==> config.mk <==
export PLATFORM = asap7
export DESIGN_NAME = axi_lite_regfile_ctrl
export DESIGN_NICKNAME = d
export VERILOG_FILES = /design/src/rtl/axi_lite_regfile_ctrl.sv
export SDC_FILE = /design/constraint.sdc
export NUM_CORES = 1
export LEC_CHECK = 0
export BUFFER_PORTS_ARGS = -buffer_cell BUFx3_ASAP7_75t_R
export CORE_AREA = 0.5 0.5 21.6 21.8
export CORNER = WC
export CTS_CLUSTER_SIZE = 8
export DETAILED_ROUTE_END_ITERATION = 8
export DIE_AREA = 0 0 22.1 22.3
export PLACE_DENSITY = 0.74
export SLEW_MARGIN = 20
export SYNTH_ARGS = -nofsm -noshare
export SYNTH_HDL_FRONTEND = slang
export SYNTH_SLANG_ARGS = --single-unit
==> constraint.sdc <==
# times in ps, capacitances in fF
create_clock -name s_axi_aclk -period 874 [get_ports s_axi_aclk]
set_input_delay 218.5 -clock s_axi_aclk [delete_from_list [all_inputs] [get_ports s_axi_aclk]]
set_output_delay 218.5 -clock s_axi_aclk [all_outputs]
set_load 2 [all_outputs]
==> src/rtl/axi_lite_regfile_ctrl.sv <==
// axi_lite_regfile_ctrl
//   Register bank on the register-file side of axi_lite_regs_if.
//   Holds ID, CTRL, CMD, W1C STATUS, event/cycle counters and 8 scratch words.
//   It drives the datapath enable, a one-cycle start pulse and a level interrupt.
// Ports
//   s_axi_aclk, s_axi_reset : clock, synchronous active-high reset
//   axi_write_fire, wr_addr, wr_data, wr_strb : single-cycle write commit
//   axi_read_fire, rd_addr, rd_data           : combinational read port
//   evt_i, done_i                             : datapath event / done strobes
//   ctrl_enable_o, start_o, irq_o             : datapath control outputs
module axi_lite_regfile_ctrl #(
  parameter int          ADDR_WIDTH = 6,
  parameter int          DATA_WIDTH = 32,
  parameter logic [31:0] ID_VALUE   = 32'hDF40_0001
) (
  input  logic                    s_axi_aclk,
  input  logic                    s_axi_reset,
  input  logic                    axi_write_fire,
  input  logic [ADDR_WIDTH-1:0]   wr_addr,
  input  logic [DATA_WIDTH-1:0]   wr_data,
  input  logic [DATA_WIDTH/8-1:0] wr_strb,
  input  logic                    axi_read_fire,
  input  logic [ADDR_WIDTH-1:0]   rd_addr,
  output logic [DATA_WIDTH-1:0]   rd_data,
  input  logic                    evt_i,
  input  logic                    done_i,
  output logic                    ctrl_enable_o,
  output logic                    start_o,
  output logic                    irq_o
);

  if (DATA_WIDTH != 32) begin : g_width_check
    $error("axi_lite_regfile_ctrl: DATA_WIDTH must be 32");
  end

  localparam logic [ADDR_WIDTH-1:0] A_ID     = ADDR_WIDTH'(0);
  localparam logic [ADDR_WIDTH-1:0] A_CTRL   = ADDR_WIDTH'(1);
  localparam logic [ADDR_WIDTH-1:0] A_CMD    = ADDR_WIDTH'(2);
  localparam logic [ADDR_WIDTH-1:0] A_STATUS = ADDR_WIDTH'(3);
  localparam logic [ADDR_WIDTH-1:0] A_EVT    = ADDR_WIDTH'(4);
  localparam logic [ADDR_WIDTH-1:0] A_CYCLE  = ADDR_WIDTH'(5);

  logic [2:0]            r_ctrl;
  logic [1:0]            r_status;
  logic [DATA_WIDTH-1:0] r_evt_cnt;
  logic [DATA_WIDTH-1:0] r_cyc_cnt;
  logic [DATA_WIDTH-1:0] r_scratch [0:7];
  logic                  r_start;
  logic                  r_irq;

  logic       w_wr_ctrl;
  logic       w_wr_scr;
  logic       w_cmd_start;
  logic       w_cmd_clr;
  logic [1:0] w_w1c;
  logic       w_evt_inc;
  logic       w_evt_wrap;
  logic       w_evt_clr;
  logic       w_rd_scr;

  function automatic logic [DATA_WIDTH-1:0] f_merge(
    input logic [DATA_WIDTH-1:0]   old_v,
    input logic [DATA_WIDTH-1:0]   new_v,
    input logic [DATA_WIDTH/8-1:0] strb
  );
    logic [DATA_WIDTH-1:0] res;
    res = old_v;
    for (int unsigned i = 0; i < DATA_WIDTH/8; i++) begin
      if (strb[i]) res[i*8 +: 8] = new_v[i*8 +: 8];
    end
    return res;
  endfunction

  always_comb begin
    w_wr_ctrl   = axi_write_fire && (wr_addr == A_CTRL);
    w_wr_scr    = axi_write_fire && (wr_addr[ADDR_WIDTH-1:3] == (ADDR_WIDTH-3)'(1));
    w_cmd_start = axi_write_fire && (wr_addr == A_CMD) && wr_strb[0] && wr_data[0];
    w_cmd_clr   = axi_write_fire && (wr_addr == A_CMD) && wr_strb[0] && wr_data[1];
    w_w1c       = (axi_write_fire && (wr_addr == A_STATUS) && wr_strb[0]) ? wr_data[1:0] : '0;
    w_evt_inc   = evt_i && r_ctrl[0];
    w_evt_wrap  = w_evt_inc && (&r_evt_cnt);
    // Clear-on-read acts on the capture pulse, so the bus already holds the old value.
    w_evt_clr   = w_cmd_clr || (axi_read_fire && (rd_addr == A_EVT) && r_ctrl[2]);
    w_rd_scr    = (rd_addr[ADDR_WIDTH-1:3] == (ADDR_WIDTH-3)'(1));
  end

  always_ff @(posedge s_axi_aclk) begin
    if (s_axi_reset) begin
      r_ctrl    <= '0;
      r_status  <= '0;
      r_evt_cnt <= '0;
      r_cyc_cnt <= '0;
      r_start   <= 1'b0;
      r_irq     <= 1'b0;
      for (int unsigned i = 0; i < 8; i++) r_scratch[i] <= '0;
    end else begin
      if (w_wr_ctrl && wr_strb[0]) r_ctrl <= wr_data[2:0];
      if (w_wr_scr) r_scratch[wr_addr[2:0]] <= f_merge(r_scratch[wr_addr[2:0]], wr_data, wr_strb);

      // Hardware set is OR-ed in after the W1C mask so it wins a same-cycle clear.
      r_status <= (r_status & ~w_w1c) | {w_evt_wrap, done_i};

      // A clear coinciding with an event leaves the counter at 1, not 0.
      if (w_evt_clr)      r_evt_cnt <= DATA_WIDTH'(w_evt_inc);
      else if (w_evt_inc) r_evt_cnt <= r_evt_cnt + 1'b1;

      if (w_cmd_clr)      r_cyc_cnt <= '0;
      else if (r_ctrl[0]) r_cyc_cnt <= r_cyc_cnt + 1'b1;

      r_start <= w_cmd_start;
      r_irq   <= r_ctrl[1] && (|r_status);
    end
  end

  always_comb begin
    rd_data = '0;
    if (w_rd_scr) begin
      rd_data = r_scratch[rd_addr[2:0]];
    end else begin
      case (rd_addr)
        A_ID:     rd_data = ID_VALUE;
        A_CTRL:   rd_data = {{(DATA_WIDTH-3){1'b0}}, r_ctrl};
        A_STATUS: rd_data = {{(DATA_WIDTH-2){1'b0}}, r_status};
        A_EVT:    rd_data = r_evt_cnt;
        A_CYCLE:  rd_data = r_cyc_cnt;
        default:  rd_data = '0;
      endcase
    end
  end

  assign ctrl_enable_o = r_ctrl[0];
  assign start_o       = r_start;
  assign irq_o         = r_irq;

endmodule
Word-level counts from Yosys, hierarchy flattened
Memories as Yosys holds them, arrays and structs flattened.
Cells that the tools add are included.
- bits in writable memories: 256
- register bits after elaboration: 71
- output and inout bits: 35
- memories: 1
- logic and storage cells: 77
- memory list (name ; words ; width ; rd ports ; clocked after Yosys merged registers in ; write ports ; RTL line ; RTL):
    r_scratch ; 8 ; 32 ; 1 ; 0 ; 8 ; 47 ; logic [DATA_WIDTH-1:0] r_scratch [0:7];
- reductions and logical operators: 26
- $add $sub $neg: 2
- eq/ne operators: 13
- bitwise operators: 3
- mux-type cells: 25
- operators by type and width (kind ; count):
    32-bit one-hot mux with 5 select lines ; 1
    8-bit two-way mux ; 12
    32-bit by 1-bit adder with 32-bit output (second input constant) ; 2
    32-bit two-way mux ; 2
    32-bit AND reduction ; 1
    32-bit OR reduction ; 1
    6-bit by 2-bit == test with 1-bit output (second input constant) ; 3
    1-bit logical AND ; 14
    6-bit by 1-bit == test with 1-bit output (second input constant) ; 2
    6-bit by 3-bit == test with 1-bit output (second input constant) ; 2
    3-bit != test (second input constant) ; 4
    2-bit AND reduction ; 4
    1-bit two-way mux ; 7
    3-bit by 1-bit == test with 1-bit output (second input constant) ; 2
    6-bit logical NOT ; 1
    2-bit OR reduction ; 3
    4-bit two-way mux ; 1
    3-bit two-way mux ; 1
    2-bit AND ; 1
    2-bit two-way mux ; 1
    2-bit NOT ; 1
    2-bit bitwise OR ; 1
    2-bit nonzero test ; 1
    1-bit logical OR ; 1

Logic depth before layout (Yosys ltp)
Gate-level depths: netlist (run 1).
- word-level depth: 8
- gate-level depth with buffers: 8
- gate-level depth less buffers: 5

Worst setup path after synthesis (run 1)
Ideal clock, no wire load.
- path type: input-to-output
- from: input rd_addr[0]
- to: output rd_data[26]
- data arrival time: 555.2 ps
- required time: 655.5 ps
- cell stages on the path: 8
- setup slack: 100.3 ps
- buffers on the path: 3
- cell sequence: BUFx2 -> BUFx2 -> BUFx2 -> NAND2x1 -> OA211x2 -> OR3x1 -> AND3x1 -> OR3x1
- cells in the longest elaborated chain, start to end: 3
- elaborated cells between the ends (all ways): 8
- those cells by class: eq/ne (4); mux (2); reduce/logical (1); memory (1)
- ends and longest elaborated chain (what ; RTL line ; RTL):
    start: declaration ; 23 ; input logic [ADDR_WIDTH-1:0] rd_addr,
    6-bit by 3-bit == test with 1-bit output, or another cell as far along ; 120 ; case (rd_addr)
    32-bit one-hot mux with 5 select lines ; 120 ;
    32-bit two-way mux * ; 117 ; if (w_rd_scr) begin
    end: declaration ; 24 ; output logic [DATA_WIDTH-1:0] rd_data,
Mark *: on every way between the ends. The rest lies on a longest branch, timed or not.

Worst setup path in the final report (run 1)
- from: input rd_addr[1]
- to: output rd_data[1]
Same word-level chain as after synthesis.

==> qor.txt, run 1 <==
GRT Total Usage: 12.2%
vias after detailed routing: 16800
Least-Margin Pin Slew: 275 ps
fin util: 57.6%
die area: 493 um^2
fraction of layout cells with a size suffix above 1: 36.3%
Max transition margin: 13.9%
M2 WL: 2.01 mm
hold depth: 1
run status: complete, no violations
reg-to-reg startpoint: r_ctrl[0]
Routed WL per cell: 2.48 um
most frequent cells in the layout: 327 x DFFHQNx1, 297 x OAI21x1, 281 x OA21x2, 149 x NAND2x1, 128 x INVx1
leakage power: 3.86 uW
number of antenna repair diodes: 0
vias per std cell: 8.28
startpoint types: primary input
fin crit period: 862 ps
die span in x: 22.1 um
CP Max Fanout: 71
Critical R2R Capture: r_cyc_cnt[31]
synth-to-layout area growth: 5.90%
CP peak stage delay: 113 ps
Max clock buf depth: 3
Final Net Count: 1922
H-tree depth: 2
worst hold start: r_evt_cnt[15]
CP delay by family, top: simple AND/OR/NAND/NOR gates
chip height: 22.3 um
Max Cap Viol: 0
hold_buf cts: 0
first-pass GRT wire length: 7.77 mm
Slowest cell on crit path: OA211x2
unrepaired setup endpoints after global routing: false
required time worst endpoint: 656 ps
vias in the first global route: 14800
WP data arrival: 643 ps
Critical Path Most Common Cell: OR3x1
post-synth top area cell: DFFHQNx1
postcts setup bufs: 0
Seq cells post-synth: 327
Remaining Overflow, GRT: 0
DRC violations left: 0
Final Skew: 13.7 ps
Cell Pwr Density: 2590 nW/um^2
FP Rows: 78
IO buf count: 88
Synth warnings: 1
Synth Area per Inst: 0.131 um^2
1st-pass router iterations: 4
CP Capture Type: output port
clock sink count: 327
Mapped Cells: 1845
M4 routed WL: 496 um
total CTS buffers: 46
Clock Tree Root: BUFx4
post_cts resized: 0
mapped cell area: 241 um^2
register area: 95.4 um^2
Hold Path Class: register to register
CTS clk-pin slew, worst paths: 21 ps
setup_tns: 0 ps
Yosys cell types: 26
Initial Utilization: 54.4%
Final ANT Viol Nets: 0
r2r setup slk: 275 ps
Final Hold Fails: 0
gpl congestion: 0.546
hpwl dp: 3.41 mm
reg2reg path depth: 5
CTS tree: built
hold worst-path end: r_evt_cnt[15]
CP cell instances: BUFx4 -> BUFx6f -> OA211x2 -> OR3x1 -> AND3x1 -> OR3x1 -> BUFx3
M3 WL post-DR: 2.36 mm
final worst path period share: 98.6%
most common cell after layout, fill and taps aside: DFFHQNx1
initial detailed-routing violation count: 342
Syn Nets: 1899
WL final: 5.03 mm
sequential fraction of the synthesis area: 39.5%
f_max: 1.16 GHz
top cells by area, synth: DFFHQNx1 40%, OAI21x1 14%, OA21x2 12%
top cell type's share of synthesized area: 39.5%
FILL cells: 2269
pin count of the biggest net entering global routing: 81
multi-input logic area: 128 um^2
CP Buf/Inv Count: 3
peak supply drop: 1.40 mV
Ports: 89
Core Area: 444 um^2
clock latency on the worst-skew pair: 154 ps
Critical Setup Path Class: primary input to output port
# setup viols final: 0
Slew Limit Fails: 0
## synth_stat cells
cell type	count
AND3x2	4
XOR2x2	16
BUFx6f	3
AO21x1	64
NOR2x1	3
NOR3x1	4
AOI21x1	4
BUFx3	2
NAND2x1	149
AND3x1	56
XNOR2x2	1
OAI21x1	297
BUFx2	159
OR5x1	16
OR3x1	76
OAI22x1	34
AND2x2	17
OA21x2	281
BUFx4f	2
DFFHQNx1	327
INVx1	130
OR2x2	54
OA211x2	114
OR4x1	27
AOI211x1	1
AND4x1	4
## report_power, final
part	internal (uW)	leakage [uW]	total (uW)	switching, uW
registers	352	0.820	354	1.05
clock network	136	0.149	252	116
logic	21.4	2.89	56.6	32.2
total	509	3.86	662	149
## worst max-delay path by stage
stage	startpoint	to	slack, ps	depth (start not counted)
5_1_grt	rd_addr[0]	rd_data[18]	37	8
6_report	rd_addr[1]	rd_data[1]	12	7
3_3_place_gp	rd_addr[1]	rd_data[13]	55	8
3_5_place_dp	rd_addr[1]	rd_data[13]	53	8
2_1_floorplan	rd_addr[0]	rd_data[26]	100	8
4_1_cts	rd_addr[1]	rd_data[13]	54	8
## layer usage
layer / share of wire [%] / up-vias / GRT usage (%)
M3: 47 / 920 / 23.3
M2: 40 / 9241 / 30.9
M5: 3.2 / 0 / 3.12
M4: 9.9 / 133 / 2.51
M6: 0 / 0 / 0
M7: 0 / - / 0
M1: - / 6478 / -
## flip-flops by register name, summed over array words and instances, names as in the netlist
name / cells
r_ctrl: 3
start_o: 1
r_scratch: 256
r_cyc_cnt: 32
r_evt_cnt: 32
r_status: 2
irq_o: 1
## stage by stage
stage | power [uW] | instance area, um^2 | hold slack [ps] | std cells | setup WS [ps]
global route | 679 | 255 | 90.3 | 2025 | 37.2
global placement | 420 | 245 | 88.7 | 1960 | 54.7
floorplan | 406 | 241 | 85.3 | 1845 | 100
finish | 662 | 255 | 89.8 | 2025 | 12.4
detailed placement | 420 | 246 | 90.3 | 1966 | 53.3
CTS | 663 | 254 | 90.5 | 2015 | 54.0
## cell families (layout without fill, tap and decap cells)
logic type / after synthesis / count (layout) / share of synthesized area, %
flops: 327 / 327 / 39.5
buf+inv: 296 / 320 / 7.52
simple gates: 410 / 410 / 15.4
xor+xnor: 17 / 17 / 1.13
compound gates: 795 / 795 / 36.4
## cell type report
| cell class | count | share of cell area (%) |
|---|---|---|
| Clock inverter | 1 | 0.0285 |
| Timing Repair Buffer | 141 | 5.51 |
| Tap cell | 156 | 1.78 |
| Inverter | 130 | 2.24 |
| Multi-Input combinational cell | 1222 | 50.0 |
| Clock buffer | 48 | 3.11 |
| Sequential cell | 327 | 37.3 |
Power figures use the tool's default switching activity.
==> run 2, diff against run 1 <==
--- a/config.mk
+++ b/config.mk
@@ -6,11 +6,11 @@
 export NUM_CORES = 1
 export LEC_CHECK = 0
 export BUFFER_PORTS_ARGS = -buffer_cell BUFx3_ASAP7_75t_R
-export CORE_AREA = 0.5 0.5 21.6 21.8
+export CORE_AREA = 1 1 19.9 24.8
 export CORNER = WC
 export CTS_CLUSTER_SIZE = 8
 export DETAILED_ROUTE_END_ITERATION = 8
-export DIE_AREA = 0 0 22.1 22.3
+export DIE_AREA = 0 0 20.9 25.8
 export PLACE_DENSITY = 0.74
 export SLEW_MARGIN = 20
 export SYNTH_ARGS = -nofsm -noshare
==> run 2 against run 1 <==
Worst setup slack better by 40 ps. First-iteration DRC count down 24%. Clock-buffer cell count is 2 higher. Sequential share of layout area fell by 1.0 points. Global-route usage decreased by 1.2 points. Final area rose by 2.8%. Sequential cell count unchanged. Clock power rose by 70%. Final cell count rose by 0.74%. Combinational power is 2% lower. Via count down 0.82%. Core utilization rose by 1.7 points.
==> qor.txt, run 2 (same netlist as run 1, synthesis figures left out) <==
run status: complete, no violations
hold depth: 1 (unchanged)
CP peak stage delay: 95 ps (-18 ps)
reg-to-reg startpoint: r_ctrl[0]
vias after detailed routing: 16600 (-0.82%)
fraction of layout cells with a size suffix above 1: 36.2% (-0.10 points)
DP Worst Slack: 68.1 ps (+14.8 ps)
unrepaired setup endpoints after global routing: false
FILL cells: 2263 (-0.26%)
design area: 263 um^2 (+2.8%)
final setup margin: 52.3 ps (+39.9 ps)
WL final: 4.96 mm (-1.3%)
Clock Tree Root: BUFx8
hold_buf cts: 0 (unchanged)
Max clock buf depth: 3 (unchanged)
clock latency on the worst-skew pair: 136 ps (-17 ps)
post_cts resized: 0 (unchanged)
CP Max Fanout: 61 (-14%)
Slowest cell on crit path: OA211x2
Routed WL per cell: 2.43 um (-2.1%)
Initial Utilization: 54.5% (+0.10 points)
register area: 95.4 um^2 (unchanged)
CP Capture Type: output port
Cell Pwr Density: 3200 nW/um^2 (+23%)
FP Rows: 87 (+12%)
IO buf count: 88 (unchanged)
Final Hold Fails: 0 (unchanged)
CP delay by family, top: simple AND/OR/NAND/NOR gates
CTS clk-pin slew, worst paths: 15 ps (-5 ps)
launch point of the worst path: rd_addr[1]
final worst path period share: 94.0% (-4.6 points)
first-pass GRT wire length: 7.69 mm (-1.1%)
total CTS buffers: 46 (unchanged)
M3 WL post-DR: 2.48 mm (+5.2%)
Critical Setup Path Class: primary input to output port
r2r setup slk: 263 ps (-12 ps)
Ports: 89 (unchanged)
GRT Total Usage: 11.0% (-1.2 points)
max reg flops: 256 (unchanged)
Core Area: 443 um^2 (-0.19%)
hpwl dp: 3.39 mm (-0.55%)
Least-Margin Pin Slew: 239 ps (-36.3 ps)
DRC violations left: 0 (unchanged)
reg2reg path depth: 5 (unchanged)
CP Buf/Inv Count: 3 (unchanged)
die area: 539 um^2 (+9.4%)
WP data arrival: 603 ps (-40 ps)
synth-to-layout area growth: 8.87%
clock sink count: 327 (unchanged)
Remaining Overflow, GRT: 0 (unchanged)
Max Cap Viol: 0 (unchanged)
number of antenna repair diodes: 0 (unchanged)
f_max: 1.22 GHz (+4.9%)
most common cell after layout, fill and taps aside: DFFHQNx1
CP cell instances: BUFx4 -> BUFx6f -> OA211x2 -> OR3x1 -> AND3x1 -> OR4x1 -> BUFx3
postcts setup bufs: 0 (unchanged)
vias per std cell: 8.15 (-1.5%)
M4 routed WL: 448 um (-9.7%)
largest registers: r_scratch (256), r_cyc_cnt (32), r_evt_cnt (32)
hold worst-path end: r_evt_cnt[15]
# setup viols final: 0 (unchanged)
chip height: 25.8 um (+16%)
Max transition margin: 25.3% (+11 points)
pin count of the biggest net entering global routing: 80 (-1.2%)
Slew Limit Fails: 0 (unchanged)
multi-input logic area: 128 um^2 (unchanged)
vias in the first global route: 14800 (+0.041%)
Critical R2R Capture: r_cyc_cnt[31]
most frequent cells in the layout: 327 x DFFHQNx1, 297 x OAI21x1, 281 x OA21x2, 149 x NAND2x1, 128 x INVx1
fin crit period: 822 ps (-39.9 ps)
H-tree depth: 2 (unchanged)
initial detailed-routing violation count: 260 (-24%)
startpoint types: primary input
required time worst endpoint: 656 ps (about the same)
Most flops, register: r_scratch
M2 WL: 1.90 mm (-5.5%)
CTS tree: built
Final Skew: 13.2 ps (-0.481 ps)
Hold Path Class: register to register
peak supply drop: 1.37 mV (-2.0%)
worst hold start: r_evt_cnt[15]
gpl congestion: 0.572 (+4.8%)
leakage power: 4.03 uW (+4.5%)
Final Net Count: 1918 (-0.21%)
Final ANT Viol Nets: 0 (unchanged)
die span in x: 20.9 um (-5.4%)
DP Area: 246 um^2 (+0.18%)
setup_tns: 0 ps (unchanged)
1st-pass router iterations: 4 (unchanged)
[run 2: changes by cell type in the layout (fill, tap and decap cells not counted), moves of 3 or more]
| cell | before | now |
|---|---|---|
| BUFx16f | 1 | 46 |
| BUFx8 | 43 | 6 |
| BUFx4 | 6 | 1 |
| BUFx4f | 11 | 6 |
| BUFx6f | 11 | 14 |
[run 2: area by class of cell]
cell class                 count  share of cell area [%]
inverter                     130                    2.18
tap                          174                    1.93
multi-input combinational   1222                    48.6
sequential                   327                    36.3
clock buffer                  50                    5.74
timing repair buffer         137                    5.20
[run 2: worst reg2reg max path: stages (launching register included)]
cell	delay, ps
DFFHQNx1	130
OR5x1	133
OR4x1	140
OR5x1	103
XOR2x2	56
AND2x2	28
[run 2: stage by stage]
| stage | power (uW) | hold slack (ps) | util [%] | cells |
|---|---|---|---|---|
| 2_1_floorplan | 406 | 85.3 | - | 1845 |
| 3_5_place_dp | 420 | 88.7 | 55.6 | 1982 |
| 6_report | 840 | 88.6 | 59.3 | 2040 |
| 4_1_cts | 842 | 88.7 | 59.0 | 2032 |
| 5_1_grt | 859 | 91.9 | 59.3 | 2040 |
| 3_3_place_gp | 419 | 89.2 | 55.4 | 1973 |
[run 2: how the worst max path moves through the flow]
stage                  end  slack (ps)  cells after the start
3_3_place_gp    rd_data[0]          68                      8
5_1_grt         rd_data[0]          44                      8
2_1_floorplan  rd_data[26]         100                      8
6_report        rd_data[0]          52                      7
3_5_place_dp    rd_data[0]          68                      8
4_1_cts         rd_data[0]          66                      8
[run 2: metal layers]
layer | up-vias | track usage [%] | share of wire (%)
M1 | 6471 | - | -
M2 | 9265 | 25.7 | 38
M3 | 782 | 22.4 | 50
M4 | 117 | 2.93 | 9.0
M5 | 0 | 2.30 | 2.6
M6 | 0 | 0 | 0
M7 | - | 0 | 0
[run 2: report_power, final]
group	switching, uW	total, uW	leakage, uW	internal (uW)
logic	31.7	55.6	2.89	21.0
clock network	144	428	0.329	284
registers	1.06	356	0.820	355
==> run 3, diff against run 2 <==
--- a/config.mk
+++ b/config.mk
@@ -11,6 +11,7 @@
 export CTS_CLUSTER_SIZE = 8
 export DETAILED_ROUTE_END_ITERATION = 8
 export DIE_AREA = 0 0 20.9 25.8
+export GPL_TIMING_DRIVEN = 0
 export PLACE_DENSITY = 0.74
 export SLEW_MARGIN = 20
 export SYNTH_ARGS = -nofsm -noshare
==> run 3 against run 2 <==
Final cell count up 5.5%. Clock skew up 0.12 ps. Sequential power hardly changed. Sequential cell count unchanged. Combinational power up 11%. Worst setup slack got worse by 44 ps. Hold slack better by 1.9 ps. Non-clock buffer count up 113. Largest power group unchanged.
==> qor.txt, run 3 (same netlist as run 1, synthesis figures left out) <==
run status: complete, no violations
Core Area: 443 um^2 (unchanged)
CP cell instances: BUFx2 -> BUFx2 -> BUFx2 -> BUFx2 -> NOR3x2 -> OR4x1 -> BUFx3
vias after detailed routing: 17800 (+7.0%)
M3 WL post-DR: 3.18 mm (+28%)
Comb pwr share: 7.3% (+0.7 points)
M4 routed WL: 631 um (+41%)
initial detailed-routing violation count: 250 (-3.8%)
CTS tree: built
Clock Tree Root: BUFx8
chip height: 25.8 um (unchanged)
internal power: 661 uW (+0.16%)
synth-to-layout area growth: 11.5%
CP delay by family, top: buffers and inverters
DP Area: 254 um^2 (+3.0%)
vias per std cell: 8.26 (+1.4%)
Reg power frac: 42.0% (-0.4 points)
# setup viols final: 0 (unchanged)
gpl congestion: 0.592 (+3.5%)
Net Sw Frac: 21.6% (+0.58 points)
number of antenna repair diodes: 0 (unchanged)
hold_buf cts: 0 (unchanged)
reg2reg path depth: 7 (+2)
most frequent cells in the layout: 327 x DFFHQNx1, 297 x OAI21x1, 281 x OA21x2, 158 x BUFx2, 149 x NAND2x1
pin count of the biggest net entering global routing: 12 (-85%)
die span in x: 20.9 um (unchanged)
required time worst endpoint: 656 ps (about the same)
DRC violations left: 0 (unchanged)
Max clock buf depth: 3 (unchanged)
Clock power frac: 50.7% (-0.3 points)
clock latency on the worst-skew pair: 138 ps (+2 ps)
Initial Utilization: 54.5% (unchanged)
Critical Path Most Common Cell: BUFx2
leakage power: 4.11 uW (+2.0%)
GRT Total Usage: 13.4% (+2.5 points)
1st-pass router iterations: 4 (unchanged)
H-tree depth: 2 (unchanged)
CP Max Fanout: 10 (-84%)
first-pass GRT wire length: 8.98 mm (+17%)
M2 WL: 2.08 mm (+9.4%)
fraction of layout cells with a size suffix above 1: 39.9% (+3.6 points)
placed cell count: 2103 (+6.1%)
fin crit period: 866 ps (+44.3 ps)
Max transition margin: 47.8% (+23 points)
die area: 539 um^2 (unchanged)
Most flops, register: r_scratch
hold_ws: 90.5 ps (+1.91 ps)
FP Rows: 87 (unchanged)
Ports: 89 (unchanged)
Max Cap Viol: 0 (unchanged)
Least-Margin Pin Slew: 167 ps (-72.1 ps)
Hold Path Class: register to register
WL final: 6.07 mm (+22%)
Final Net Count: 2031 (+5.9%)
startpoint types: primary input
hpwl dp: 4.62 mm (+36%)
CP peak stage delay: 80 ps (-14 ps)
Final ANT Viol Nets: 0 (unchanged)
CP Capture Type: output port
clock sink count: 327 (unchanged)
vias in the first global route: 16000 (+8.5%)
Slowest cell on crit path: BUFx2
CP Buf/Inv Count: 5 (+2)
Routed WL per cell: 2.82 um (+16%)
Remaining Overflow, GRT: 0 (unchanged)
max reg flops: 256 (unchanged)
unrepaired setup endpoints after global routing: false
Slew Limit Fails: 0 (unchanged)
final worst path period share: 99.1% (+5.1 points)
largest registers: r_scratch (256), r_cyc_cnt (32), r_evt_cnt (32)
NetSw: 183 uW (+3.7%)
WP data arrival: 648 ps (+44 ps)
peak supply drop: 1.63 mV (+19%)
design area: 269 um^2 (+2.4%)
CTS clk-pin slew, worst paths: 15 ps (about the same)
Final Hold Fails: 0 (unchanged)
most common cell after layout, fill and taps aside: DFFHQNx1
Final Non-Filler Cells: 2153 (+5.5%)
hold depth: 1 (unchanged)
Critical Setup Path Class: primary input to output port
f_max: 1.15 GHz (-5.1%)
cell depth of the worst setup path: 7 (unchanged)
Cell Pwr Density: 3150 nW/um^2 (-1.4%)
IO buf count: 84 (-4.5%)
total CTS buffers: 46 (unchanged)
Final Skew: 13.3 ps (+0.121 ps)
Power Total: 848 uW (+0.92%)
-- run 3: cell types whose count changed in the layout (fill, tap and decap cells not counted), moves of 2 or more --
| cell | change |
|---|---|
| BUFx5 | -5 |
| BUFx2 | +144 |
| BUFx4f | -4 |
| BUFx16f | -2 |
| BUFx6f | -11 |
| BUFx3 | -6 |
-- run 3: metal layers --
layer,share of wire [%],GRT usage [%],vias to the layer above
M1,-,-,6696
M7,0,0,-
M5,3.0,3.34,2
M2,34,29.3,9911
M6,0.049,0,0
M4,10,2.52,141
M3,52,29.6,1044
-- run 3: power by group through the flow --
stage / clock network (uW) / registers (uW) / logic, uW
floorplan: 0 / 365 / 40.6
global placement: 0 / 365 / 60.5
finish: 430 / 356 / 61.7
global route: 444 / 356 / 63.5
detailed placement: 0 / 365 / 60.9
CTS: 431 / 356 / 61.1
-- run 3: final cells by class --
| class | instances | area [um^2] |
|---|---|---|
| plain buffers | 166 | 12.5 |
| multi-input cells | 1222 | 128 |
| well taps | 174 | 5.07 |
| repair buffers | 84 | 7.35 |
| flip-flops and latches | 327 | 95.4 |
| inverters | 130 | 5.70 |
| clock buffers | 50 | 15.1 |
| fillers | 2322 | 174 |
-- run 3: through the flow --
| stage | setup WS [ps] | utilization [%] | setup TNS (ps) |
|---|---|---|---|
| 2_1_floorplan | 100 | - | 0 |
| 3_3_place_gp | 2.60 | 57.3 | 0 |
| 3_5_place_dp | -2.53 | 57.3 | -2.53 |
| 4_1_cts | 1.86 | 60.7 | 0 |
| 5_1_grt | 1.18 | 60.7 | 0 |
| 6_report | 7.96 | 60.7 | 0 |
-- run 3: timing repair --
item | CTS | global route
pin swaps | 0 | 0
hold endpoints to repair | 0 | 0
endpoints found under the setup margin | 1 | 10
resized for setup | 1 | 3
setup buffers | 0 | 0
-- run 3: path summary, 6_finish.rpt --
check           startpoint            end  slack [ps]
min reg2reg  r_evt_cnt[15]  r_evt_cnt[15]          91
max             rd_addr[0]     rd_data[0]           8
max reg2reg  r_evt_cnt[12]  r_evt_cnt[25]         328
min          r_evt_cnt[15]  r_evt_cnt[15]          91
